===== src/rtl/atomic_counter_pkg.sv =====
// Shared types and constants for the arbitrated two-phase 64-bit counter read.
package atomic_counter_pkg;
  localparam int HW_DEFAULT = 32;
  localparam int CNT_RD_LAT = 1;

  typedef enum logic [2:0] {IDLE, ISSUE, LSB, MSB, RESP} state_e;
endpackage


===== src/rtl/atomic_counter_arbiter_rr_arbiter.sv =====
// Combinational round-robin picker: first requester strictly after ptr, wrapping.
module rr_arbiter #(
  parameter int N_REQ = 4,
  parameter int IW    = 2
) (
  input  logic [N_REQ-1:0] req,
  input  logic [IW-1:0]    ptr,
  output logic [N_REQ-1:0] grant,
  output logic [IW-1:0]    idx,
  output logic             any
);

  always_comb begin
    logic [IW-1:0] ci;
    grant = '0;
    idx   = '0;
    any   = 1'b0;
    ci    = '0;
    for (int i = 1; i <= N_REQ; i++) begin
      ci = IW'((int'(ptr) + i) % N_REQ);
      if (!any && req[ci]) begin
        grant[ci] = 1'b1;
        idx       = ci;
        any       = 1'b1;
      end
    end
  end

endmodule


===== src/rtl/atomic_counter_arbiter.sv =====
// Shares one atomic_counter read port between N_REQ requesters, returning
// coherent 64-bit values built from an atomic LSB read plus a snapshot MSB read.
module atomic_counter_arbiter
  import atomic_counter_pkg::*;
#(
  parameter int N_REQ = 4,
  parameter int HW    = HW_DEFAULT
) (
  input  logic              clk,
  input  logic              reset,
  input  logic [N_REQ-1:0]  rd_req,
  output logic [N_REQ-1:0]  rsp_valid,
  input  logic [N_REQ-1:0]  rsp_ready,
  output logic [2*HW-1:0]   rsp_data,
  output logic              cnt_req,
  output logic              cnt_atomic,
  input  logic              cnt_ack,
  input  logic [HW-1:0]     cnt_count,
  output logic              busy,
  output logic              proto_err
);

  localparam int IW = (N_REQ > 1) ? $clog2(N_REQ) : 1;

  state_e            state_q, state_d;
  logic [N_REQ-1:0]  gnt_oh_q, gnt_oh_d;
  logic [IW-1:0]     gnt_idx_q, gnt_idx_d;
  logic [IW-1:0]     ptr_q, ptr_d;
  logic [HW-1:0]     lsb_q, lsb_d;
  logic [2*HW-1:0]   rsp_data_q, rsp_data_d;
  logic [N_REQ-1:0]  rsp_valid_q, rsp_valid_d;
  logic              cnt_req_q, cnt_req_d;
  logic              cnt_atomic_q, cnt_atomic_d;
  logic              proto_err_q, proto_err_d;

  logic [N_REQ-1:0]  arb_grant;
  logic [IW-1:0]     arb_idx;
  logic              arb_any;
  logic              accept;
  logic [HW-1:0]     half_in;

  rr_arbiter #(
    .N_REQ (N_REQ),
    .IW    (IW)
  ) u_arb (
    .req   (rd_req),
    .ptr   (ptr_q),
    .grant (arb_grant),
    .idx   (arb_idx),
    .any   (arb_any)
  );

  assign accept  = |(rsp_ready & gnt_oh_q);
  // A missing ack yields zero for that half so the sequence never stalls.
  assign half_in = cnt_ack ? cnt_count : '0;

  always_comb begin
    state_d      = state_q;
    gnt_oh_d     = gnt_oh_q;
    gnt_idx_d    = gnt_idx_q;
    ptr_d        = ptr_q;
    lsb_d        = lsb_q;
    rsp_data_d   = rsp_data_q;
    rsp_valid_d  = rsp_valid_q;
    cnt_req_d    = cnt_req_q;
    cnt_atomic_d = cnt_atomic_q;
    proto_err_d  = proto_err_q;

    unique case (state_q)
      IDLE: begin
        if (cnt_ack) proto_err_d = 1'b1;
        if (arb_any) begin
          gnt_oh_d     = arb_grant;
          gnt_idx_d    = arb_idx;
          cnt_req_d    = 1'b1;
          cnt_atomic_d = 1'b1;
          state_d      = ISSUE;
        end
      end
      ISSUE: begin
        if (cnt_ack) proto_err_d = 1'b1;
        cnt_req_d    = 1'b1;
        cnt_atomic_d = 1'b0;
        state_d      = LSB;
      end
      LSB: begin
        if (!cnt_ack) proto_err_d = 1'b1;
        lsb_d        = half_in;
        cnt_req_d    = 1'b0;
        cnt_atomic_d = 1'b0;
        state_d      = MSB;
      end
      MSB: begin
        if (!cnt_ack) proto_err_d = 1'b1;
        rsp_data_d  = {half_in, lsb_q};
        rsp_valid_d = gnt_oh_q;
        state_d     = RESP;
      end
      RESP: begin
        if (cnt_ack) proto_err_d = 1'b1;
        if (accept) begin
          rsp_valid_d = '0;
          ptr_d       = gnt_idx_q;
          state_d     = IDLE;
        end
      end
      default: state_d = IDLE;
    endcase
  end

  always_ff @(posedge clk or posedge reset) begin
    if (reset) begin
      state_q      <= IDLE;
      gnt_oh_q     <= '0;
      gnt_idx_q    <= '0;
      ptr_q        <= IW'(N_REQ - 1);
      lsb_q        <= '0;
      rsp_data_q   <= '0;
      rsp_valid_q  <= '0;
      cnt_req_q    <= 1'b0;
      cnt_atomic_q <= 1'b0;
      proto_err_q  <= 1'b0;
    end else begin
      state_q      <= state_d;
      gnt_oh_q     <= gnt_oh_d;
      gnt_idx_q    <= gnt_idx_d;
      ptr_q        <= ptr_d;
      lsb_q        <= lsb_d;
      rsp_data_q   <= rsp_data_d;
      rsp_valid_q  <= rsp_valid_d;
      cnt_req_q    <= cnt_req_d;
      cnt_atomic_q <= cnt_atomic_d;
      proto_err_q  <= proto_err_d;
    end
  end

  assign rsp_valid  = rsp_valid_q;
  assign rsp_data   = rsp_data_q;
  assign cnt_req    = cnt_req_q;
  assign cnt_atomic = cnt_atomic_q;
  assign proto_err  = proto_err_q;
  assign busy       = (state_q != IDLE);

endmodule

===== config.mk =====
export PLATFORM = asap7
export DESIGN_NAME = atomic_counter_arbiter
export DESIGN_NICKNAME = d
export VERILOG_FILES = /design/src/rtl/atomic_counter_pkg.sv /design/src/rtl/atomic_counter_arbiter_rr_arbiter.sv /design/src/rtl/atomic_counter_arbiter.sv
export SDC_FILE = /design/constraint.sdc
export NUM_CORES = 1
export LEC_CHECK = 0
export BUFFER_PORTS_ARGS = -buffer_cell BUFx2_ASAP7_75t_R
export CORE_MARGIN = 1.5
export CORE_UTILIZATION = 27
export CORNER = TC
export CTS_BUF_LIST = BUFx4_ASAP7_75t_R BUFx8_ASAP7_75t_R
export DETAILED_ROUTE_END_ITERATION = 8
export GPL_ROUTABILITY_DRIVEN = 1
export PLACE_DENSITY = 0.51
export SLEW_MARGIN = 15
export SYNTH_ARGS = -nofsm -noshare
export SYNTH_HDL_FRONTEND = slang
export SYNTH_SLANG_ARGS = --single-unit

===== constraint.sdc =====
# times in ps, capacitances in fF
create_clock -name clk -period 552 [get_ports clk]
set_clock_uncertainty 10 [all_clocks]
set_input_delay 0 -clock clk [delete_from_list [all_inputs] [get_ports clk]]
set_output_delay 0 -clock clk [all_outputs]
set_load 5 [all_outputs]

### Yosys cells after proc, flatten, opt, wreduce, memory -nomap -nowiden

Cells that the tools add are included.

* logic and storage cells: 101
* output and inout port bits: 72
* register bits: 114
* bits of input ports: 43

* eq/ne operators: 8
* bitwise operators: 4
* reduce and logical (&&, ||, !) cells: 27
* muxes and demuxes: 40
* $add $sub $neg: 4
* $lt $le $gt $ge: 8

Operators by type and width (number)
* 2-to-1 mux 32 bit: 1
* 2-to-1 mux 4 bit: 5
* 2-to-1 mux 1 bit: 15
* case mux 3 bit (5 select lines): 1
* < comparator 2 x 3 -> 1 bit, second input constant: 4
* OR 4 bit: 3
* AND reduction 2 bit: 6
* binary-select mux 1 bit (select 2 bit): 4
* demux 1 bit (select 2 bit): 4
* greater-or-equal comparator 2 x 1 -> 1 bit, second input constant: 4
* 2-to-1 mux 2 bit: 4
* case mux 4 bit (2 select lines): 1
* logical AND 1 bit: 7
* equality test 3 x 2 -> 1 bit, second input constant: 2
* 2-to-1 mux 3 bit: 2
* inequality test 2 bit, second input constant: 3
* nonzero test 2 bit: 3
* nonzero test 3 bit: 2
* adder 2 x 1 -> 2 bit, second input constant: 2
* adder 2 bit, second input constant: 2
* AND 4 bit: 1
* case mux 1 bit (2 select lines): 2
* OR reduction 2 bit: 2
* OR reduction 4 bit: 1
* 8 further kinds: 10

### Logic depth before layout (Yosys ltp)

Gate-level depths: netlist of run 1.

* depth after elaboration: 15
* gate-level depth with buffers: 7

### By module

From an unflattened synthesis of run 1, not the netlist that was laid out.

* cell total of the unflattened synthesis: 531
* area total of the unflattened synthesis: 77.128 um^2

Modules (own cells, without submodules)
* atomic_counter_arbiter: seq. area each 43.215 um^2, times used 1, area each 73.921 um^2, cells an instance 499
* rr_arbiter: seq. area each 0.000 um^2, times used 1, area each 3.208 um^2, cells an instance 32

### Worst setup path before layout of run 1

Ideal clock, no wire load.

* path type: reg2reg
* from: reg state_q[0]
* to: reg rsp_data_q[32], in the netlist rsp_data[32]
* cell stages (with the launch flop): 7
* library setup time: 18.9 ps
* path buffers: 2
* period minus slack after synthesis: 243.2 ps
* data required time: 523.1 ps
* data arrival time: 214.4 ps
* path slack: 308.8 ps
* path through: DFFASRHQNx1 > INVx1 > AND3x2 > BUFx12f > BUFx12f > AND3x1 > AO21x2

* word-level cells in the longest chain between the ends: 1

RTL lines
* from (decl): RTL line atomic_counter_arbiter.sv:25 `state_e state_q, state_d;`
* from (signal assigned): RTL line atomic_counter_arbiter.sv:124 `state_q <= state_d;`
* equality test 3 x 2 -> 1 bit: RTL line atomic_counter_arbiter.sv:69 `unique case (state_q)`
* to (signal assigned): RTL line atomic_counter_arbiter.sv:129 `rsp_data_q <= rsp_data_d;`
* to (decl): RTL line atomic_counter_arbiter.sv:30 `logic [2*HW-1:0] rsp_data_q, rsp_data_d;`

Every way passes these cells.
A chain may end at the register's enable or synchronous reset.

### Worst setup path in the final report of run 1

* from: reg state_q[1]
* to: reg lsb_q[7]

* word-level cells in the longest chain between the ends: 1

RTL lines
* equality test 3 x 2 -> 1 bit: RTL line atomic_counter_arbiter.sv:69
* to (signal assigned): RTL line atomic_counter_arbiter.sv:128 `lsb_q <= lsb_d;`
* to (decl): RTL line atomic_counter_arbiter.sv:29 `logic [HW-1:0] lsb_q, lsb_d;`

Every way passes these cells.

==> flow_summary.ini, run 1 <==
[outcome]
status = finished clean

[floorplan]
start_util_pct = 27.7
ios = 115
dieArea_um2 = 394
die_height_um = 19.9
die_w_um = 19.9
fp.coreArea_um2 = 277
rows = 61

[setup_path]
crit_family = simple AND/OR/NAND/NOR gates
cp.depth = 6
crit_slowest_cell = AND3x1
path_buf_inv = 3
critPathKind = flop to flop
critPathArrivalTime_ps = 414
startpoint = state_q[1]
slowest_delay_ps = 117
critPathLaunchType = flop
crit_chain = INVx3, AND3x1, AND3x1, BUFx2, AO21x1, BUFx2
rrSetupSlack_ps = 186
endpoint = lsb_q[7]
crit_fanout = 32
crit_path_end_kind = flop
r2r_start = state_q[1]
r2r_end = lsb_q[7]
r2r.worst_path.cells = 6
required_ps = 600

[clocking]
htreeDepth = 4
cts_tree = done
clk_latency_ps = 77
clkTransAtPathRegs_ps = 15
clock-sinks = 114
ctsResizeCount = 0
numCtsBuffers = 17
clockBufferDepth = 2
cts_root_buffer = BUFx4

[routing]
drc = 0
vias_per_cell = 5.65
firstDrtPassIters = 4
vias = 6326
drtIter0Drc = 110
postRouteWirelength_mm = 1.93
wl_per_cell_um = 1.72
ant_nets = 0

[logic_synthesis]
postSynthAreaPerCell_um2 = 0.147
ys_ff_latch = 114
synth_warnings = 1
yosysSeqAreaShare_pct = 56.4
syn_inst = 522
ys_types = 34
async_flop_share_pct = 100
syn-cell-area_um2 = 76.7
ys.flop_type = DFFASRHQNx1

[cells_and_area]
final_cell_mix = 357 x BUFx2, 115 x INVx1, 114 x DFFASRHQNx1, 114 x TIEHIx1, 66 x AND3x1
area_growth_pct = 47.1
instances_no_fill = 1119
mostFrequentLayoutCell = BUFx2
drive_above_1_share_pct = 48.1
antenna_cells = 0
fin_util_pct = 40.8
fill_cells = 1429
fin_nets = 1027

[job]
maxCapViolCount = 0

[timing]
tns_ps = 0
grt_setup_unrepaired = no
slew_headroom_pct = 24.0
max_slew.worst_pin.slew_ps = 243
period_share_pct = 66.3
setup-violations-final = 0
slew_violations = 0
fin_crit_ps = 366
hold_viol_final = 0
max_freq_mhz = 2730

[grt]
grt_pass1_wl_mm = 2.88
grt_start_max_net_pins = 61
grt_pass1_vias = 5675
grtUsageTotal_pct = 5.82
overflow = 0

[pwr]
peakVddDrop_mv = 2.64
leakage_uw = 0.0820
cellPowerDensity_nw_per_um2 = 12100

[min_path]
holdPathStages = 3
hp-class = input pin to flop

[placement]
place_hpwl_mm = 1.16
gp_congestion = 0.518
dp_cells = 843
io_buffers = 114
## flip-flops by register name, summed over array words and instances, names as in the netlist
signal / flops
cnt_atomic: 1
ptr_q: 2
rsp_valid: 4
rsp_data: 64
lsb_q: 32
gnt_idx_q: 2
cnt_req: 1
state_q: 3
proto_err: 1
gnt_oh_q: 4
## routing by layer
metal  routed length (um)  up-vias  GRT usage [%]  part of all wire (%)
M4                    167       76           2.44                   8.7
M6                      0        0              0                     0
M5                     70        0           1.81                   3.6
M7                      0        -              0                     0
M2                    794     3491           13.2                    41
M3                    894      294           11.2                    46
M1                      -     2465              -                     -
## per-stage QoR
stage / total power [uW] / worst slack, ps / hold WS, ps / instance area [um2]
floorplan: 954 / 106 / 0.0842 / 81.6
global placement: 1060 / 224 / 27.3 / 90.4
detailed placement: 1060 / 223 / 27.9 / 90.4
CTS: 1360 / 190 / -53.5 / 108
global route: 1420 / 175 / 0.860 / 113
finish: 1370 / 186 / 1.23 / 113
## cell type report
cell class	count	area [um2]	area share [%]
clock inverters	9	0.642	0.569
multi-input cells	257	24.7	21.9
inverters	117	5.18	4.59
tie cells	114	4.99	4.42
clock buffers	23	3.88	3.44
well taps	122	3.56	3.15
repair buffers	363	26.7	23.7
flip-flops and latches	114	43.2	38.3
## cells in the mapped netlist (2+ instances only)
cell | number | area, um2
NAND2x1 | 35 | 3.06
AO21x2 | 21 | 2.14
AND3x1 | 66 | 5.77
AO22x2 | 4 | 0.583
NOR2x1 | 3 | 0.262
OR3x1 | 2 | 0.175
BUFx12f | 4 | 1.05
BUFx6f | 2 | 0.292
OAI21x1 | 2 | 0.233
OA21x2 | 36 | 3.67
AOI21x1 | 4 | 0.467
OR2x2 | 2 | 0.175
DFFASRHQNx1 | 114 | 43.2
BUFx4f | 2 | 0.233
INVx1 | 116 | 5.07
AO21x1 | 52 | 4.55
BUFx2 | 11 | 0.802
AO221x1 | 2 | 0.292
AO22x1 | 4 | 0.525
BUFx3 | 14 | 1.22
AND2x2 | 10 | 0.875
OA211x2 | 4 | 0.467
## logic make-up (layout without fill, tap and decap cells)
group	count (synthesis)	count (layout)	share of synthesized area, %
xor+xnor	2	2	0.418
other cells	1	114	0.0571
flops	114	114	56.4
compound gates	134	134	17.8
buf+inv	150	512	11.4
simple gates	121	121	13.9
## worst min path at each step
stage	startpoint	endpoint	slack (ps)
after CTS	cnt_count[27]	rsp_data[59]	-54
after global placement	cnt_count[30]	lsb_q[30]	27
after detailed placement	cnt_count[30]	lsb_q[30]	28
final	cnt_ack	proto_err	1
after global routing	cnt_ack	proto_err	0.9
after floorplan	rd_req[2]	gnt_oh_q[2]	0.08
## tightest hold or removal path: stages
cell and delay [ps]:
BUFx2 15, BUFx2 43, AO221x1 36
## repair_timing
action,CTS,global route
setup buffers,0,0
hold endpoints to repair,134,82
hold buffers,178,66
## report_power, final
group / leakage, uW / switching, uW / internal (uW)
combinational: 0.0571 / 380 / 310
sequential: 0.0190 / 52.2 / 387
clock: 0.00592 / 101 / 139
Power figures use the tool's default switching activity.
==> run 2: changes to the inputs <==
Settings changed: PLACE_DENSITY 0.51 to 0.52.
Clock period 552 ps to 330 ps, I/O delays scaled along.
==> run 2 against run 1 <==
Against the previous run: sequential share of layout area shrank 0.084 points; total power is 68% higher; via count barely moved; sequential power up 66%; critical path type unchanged; largest power group unchanged.
==> flow_summary.ini, run 2 (synthesis gave the netlist of run 1 again) <==
[grt]
overflow = 0
grt_pass1_vias = 5752
grtUsageTotal_pct = 6.02
grt_start_max_net_pins = 56
grt_pass1_wl_mm = 2.98

[cells_and_area]
mostFrequentLayoutCell = BUFx2
fin_nets = 1022
fill_cells = 1452
antenna_cells = 0
final_cell_mix = 344 x BUFx2, 115 x INVx1, 114 x DFFASRHQNx1, 114 x TIEHIx1, 66 x AND3x1
largest_reg_flops = 64
multiInputGateArea_um2 = 24.7
area_growth_pct = 47.5
drive_above_1_share_pct = 47.9
instances_no_fill = 1114
seqCellArea_um2 = 43.2

[pwr]
p_switching_uw = 932
p_clk_share_pct = 17.4
power_uw = 2300
sw_frac_of_total_pct = 40.5
combPwrFrac_pct = 50.9
cellPowerDensity_nw_per_um2 = 20400
peakVddDrop_mv = 4.42
power_frac_seq_pct = 31.7
leakage_uw = 0.0819
internal_power_uw = 1370

[timing]
max_slew.worst_pin.slew_ps = 178
setup-violations-final = 0
max_freq_mhz = 3220
grt_setup_unrepaired = no
hold_viol_final = 0
period_share_pct = 94.1
slew_violations = 0
fin_crit_ps = 311
slew_headroom_pct = 44.3
tns_ps = 0

[clocking]
cts_setup_buffers = 0
clkTransAtPathRegs_ps = 17
clk_latency_ps = 78
numCtsBuffers = 17
clock-sinks = 114
cts_tree = done
cts.hold.buffers_added = 178
htreeDepth = 4
cts_root_buffer = BUFx4
clockBufferDepth = 2
ctsResizeCount = 0

[routing]
drtIter0Drc = 145
firstDrtPassIters = 3
postRouteWirelength_mm = 1.95
vias_per_cell = 5.67
wl_per_cell_um = 1.75
ant_nets = 0
vias = 6320
drc = 0

[setup_path]
slowest_delay_ps = 79
crit_slowest_cell = DFFASRHQNx1
critPathKind = flop to flop
path_buf_inv = 4
critPathArrivalTime_ps = 361
cpMostUsedCell = BUFx2
crit_path_end_kind = flop
required_ps = 380
rrSetupSlack_ps = 19
crit_family = buffers and inverters
crit_fanout = 46
critPathLaunchType = flop
crit_chain = INVx1, AND3x2, BUFx6f, AND3x1, BUFx2, AO21x1, BUFx2

[floorplan]
die_w_um = 19.9
dieArea_um2 = 394
fp.coreArea_um2 = 277
rows = 61
die_height_um = 19.9
start_util_pct = 27.7
ios = 115

[placement]
gp_congestion = 0.503
place_hpwl_mm = 1.22
dp_cells = 852
io_buffers = 114

[min_path]
hp-class = input pin to flop

[job]
maxCapViolCount = 0

[outcome]
status = finished clean
run 2: power by group through the flow:
stage | logic [uW] | clock network (uW) | registers [uW]
6_report | 1170 | 401 | 730
2_1_floorplan | 869 | 0 | 725
5_1_grt | 1230 | 423 | 740
4_1_cts | 1150 | 408 | 730
3_5_place_dp | 1050 | 0 | 739
3_3_place_gp | 1050 | 0 | 738
run 2: worst register-to-register path, stage delays in order, from the launching register on:
cell         delay [ps]
DFFASRHQNx1          79
INVx1                26
AND3x2               37
BUFx6f               35
AND3x1               55
BUFx2                19
AO21x1               15
BUFx2                18
run 2: final cells by class:
| type | count | share of cell area [%] |
|---|---|---|
| clock inverters | 15 | 1.74 |
| multi-input cells | 257 | 21.8 |
| repair buffers | 358 | 23.5 |
| inverters | 117 | 4.58 |
| flip-flops and latches | 114 | 38.2 |
| well taps | 122 | 3.15 |
| clock buffers | 17 | 2.57 |
| tie cells | 114 | 4.41 |
run 2: metal layers:
layer  vias up  routed length [um]  track usage (%)
M1        2455                   -                -
M2        3477                 770             13.7
M3         314                 939             11.8
M4          74                 160             2.12
M5           0                  80             1.94
M6           0                   0                0
M7           -                   0                0
run 2: worst paths after layout:
kind	start	to	cells after the start
max in group asynchronous	reset	ptr_q[1]	7
setup reg to reg	state_q[0]	rsp_data[59]	7
min in group asynchronous	reset	lsb_q[22]	7
setup / recovery	state_q[0]	rsp_data[59]	7
hold / removal	rd_req[3]	gnt_oh_q[0]	6
hold reg to reg	cnt_atomic	cnt_atomic	1
run 2: metrics by stage:
stage	util, %	hold slack (ps)	setup slack (ps)	instance area, um2
floorplan	-	0.0842	86.8	81.6
global placement	33.1	27.6	67.4	91.4
detailed placement	33.1	26.6	65.3	91.4
CTS	39.5	-54.4	29.2	109
global route	40.9	-0.0713	8.15	113
finish	40.9	3.49	19.5	113
==> run 3: changes to the inputs <==
Settings changed: ABC_AREA from default to 1.
==> run 3 against run 2 <==
Against the previous run: clock power shrank 5.2%; die area increased by 3.8%; synthesized cell count increased by 10%; sequential power is 15% lower; setup slack worse by 5.6 ps; critical path depth rose by 2; final area up 3.8%; via count grew 5.8%; sequential share of layout area decreased by 1.4 points; critical path type unchanged; maximum frequency fell by 1.8%; global-route usage is 0.34 points higher; routed wire length grew 9.5%.
==> flow_summary.ini, run 3 <==
[timing]
max_freq_mhz = 3160
hold_viol_final = 0
tns_ps = 0
setup-violations-final = 0
grt_setup_unrepaired = no
slew_violations = 0
slew_headroom_pct = 56.1
max_slew.worst_pin.slew_ps = 140
period_share_pct = 95.8
fin_crit_ps = 316

[grt]
grt_start_max_net_pins = 71
grtUsageTotal_pct = 6.36
overflow = 0
grt_pass1_vias = 6345
grt_pass1_wl_mm = 3.31

[min_path]
hp-class = input pin to flop
min-delay-start = rd_req[0]
hold_path_end = gnt_oh_q[0]
holdPathStages = 8

[setup_path]
r2r_end = gnt_oh_q[3]
crit_fanout = 7
required_ps = 376
rrSetupSlack_ps = 14
r2r.worst_path.cells = 9
critPathLaunchType = flop
critPathKind = flop to flop
critPathArrivalTime_ps = 363
r2r_start = ptr_q[1]
crit_path_end_kind = flop

[cells_and_area]
area_growth_pct = 46.5
fill_cells = 1478
final_cell_area_um2 = 117
drive_above_1_share_pct = 39.0
antenna_cells = 0
mostFrequentLayoutCell = BUFx2
fin_nets = 1076
final_cell_mix = 330 x BUFx2, 126 x INVx1, 114 x DFFASRHQNx1, 114 x TIEHIx1, 105 x AO21x1
largest_reg_flops = 64

[routing]
firstDrtPassIters = 4
drc = 0
postRouteWirelength_mm = 2.14
vias_per_cell = 5.70
vias = 6684
wl_per_cell_um = 1.82
ant_nets = 0
drtIter0Drc = 146

[floorplan]
die_height_um = 20.2
start_util_pct = 27.4
rows = 63
die_w_um = 20.2
ios = 115
fp.coreArea_um2 = 292
dieArea_um2 = 409

[outcome]
status = finished clean

[clocking]
clkTransAtPathRegs_ps = 17
numCtsBuffers = 17
cts_root_buffer = BUFx4
htreeDepth = 4
ctsResizeCount = 0
clk_latency_ps = 78
clockBufferDepth = 2
clock-sinks = 114
cts_tree = done

[logic_synthesis]
postSynthAreaPerCell_um2 = 0.139
yosys.area.top_type = DFFASRHQNx1
ys_top_cells_by_area = DFFASRHQNx1 54%, AO21x1 11%, AND3x1 11%
syn_inst = 576
async_flop_share_pct = 100
synth_warnings = 1
synth.most_common_cell = INVx1
yosysSeqAreaShare_pct = 53.9
ys_types = 26
ys_ff_latch = 114
ys.flop_type = DFFASRHQNx1
syn-cell-area_um2 = 80.1
synthTopCellsByCount = 128 x INVx1, 114 x DFFASRHQNx1, 105 x AO21x1, 98 x AND3x1, 31 x NOR2x1
synth_top_area_share_pct = 53.9

[pwr]
peakVddDrop_mv = 5.92
leakage_uw = 0.0844
cellPowerDensity_nw_per_um2 = 19000

[job]
maxCapViolCount = 0

[placement]
place_area_um2 = 96.1
place_hpwl_mm = 1.36
gp_congestion = 0.516
io_buffers = 114
## run 3: cell count changes after synthesis, sizes merged, moves of 7 or more
cell   before  now
AND3       67   98
OA21       36    2
AO21       73  105
OAI21       2   10
NAND2      36   21
AO22        8    1
INV       117  129
NOR2        3   33
## run 3: critical path, cell delays in order (launching register included)
cell and delay (ps):
DFFASRHQNx1 70, BUFx3 34, XNOR2x2 39, OAI21x1 11, NAND2x2 15, INVx1 19
NAND2x2 15, OAI21x1 39, NOR2x1 25, AOI21x1 14
## run 3: stage by stage
| stage | hold slack [ps] | total power [uW] | worst slack [ps] | util (%) | cells |
|---|---|---|---|---|---|
| finish | 1.84 | 2230 | 13.9 | 40.2 | 1172 |
| floorplan | 8.95 | 1500 | 7.92 | - | 689 |
| CTS | -52.5 | 2200 | 0.886 | 39.3 | 1138 |
| global route | 0.881 | 2320 | 0.0676 | 40.2 | 1172 |
| detailed placement | 13.9 | 1720 | 0.184 | 32.9 | 915 |
| global placement | 13.6 | 1720 | 2.00 | 32.9 | 915 |
## run 3: report_power, final
group,internal (uW),switching [uW]
combinational,489,740
sequential,562,54.9
clock,190,190
total,1240,985
## run 3: logic make-up (layout without fill, tap and decap cells)
| kind of cell | count (synthesis) | count (layout) | share of synthesized area (%) |
|---|---|---|---|
| compound gates | 135 | 135 | 16.2 |
| xor+xnor | 3 | 3 | 0.619 |
| buf+inv | 162 | 519 | 10.6 |
| flops | 114 | 114 | 53.9 |
| other cells | 1 | 114 | 0.0546 |
| simple gates | 161 | 161 | 18.5 |
## run 3: worst max path at each step
stage	from	to	slack (ps)	cells past startpoint
6_report	ptr_q[1]	gnt_oh_q[3]	14	9
5_1_grt	ptr_q[0]	cnt_atomic	0.07	9
4_1_cts	ptr_q[0]	gnt_oh_q[3]	0.9	8
3_5_place_dp	ptr_q[0]	gnt_oh_q[3]	0.2	8
2_1_floorplan	ptr_q[0]	gnt_oh_q[0]	8	9
3_3_place_gp	ptr_q[0]	gnt_oh_q[1]	2	8
## run 3: cell type report
class | count | area [um2] | share of cell area (%)
flip-flops and latches | 114 | 43.2 | 36.8
multi-input cells | 299 | 28.3 | 24.2
repair buffers | 358 | 26.8 | 22.8
inverters | 129 | 5.70 | 4.86
tie cells | 114 | 4.99 | 4.25
well taps | 126 | 3.67 | 3.13
clock buffers | 17 | 2.90 | 2.47
clock inverters | 15 | 1.74 | 1.48
## run 3: repair_timing
action,in CTS,in global routing
hold endpoints to repair,171,20
setup endpoints to repair,0,7
hold buffers,191,25
setup buffers,0,9
## run 3: routing by layer
metal | track usage, % | routed length [um] | part of all wire, %
M7 | 0 | 0 | 0
M5 | 1.93 | 68 | 3.2
M4 | 1.77 | 149 | 7.0
M3 | 13.2 | 1080 | 51
M6 | 0 | 0 | 0
M2 | 14.0 | 836 | 39
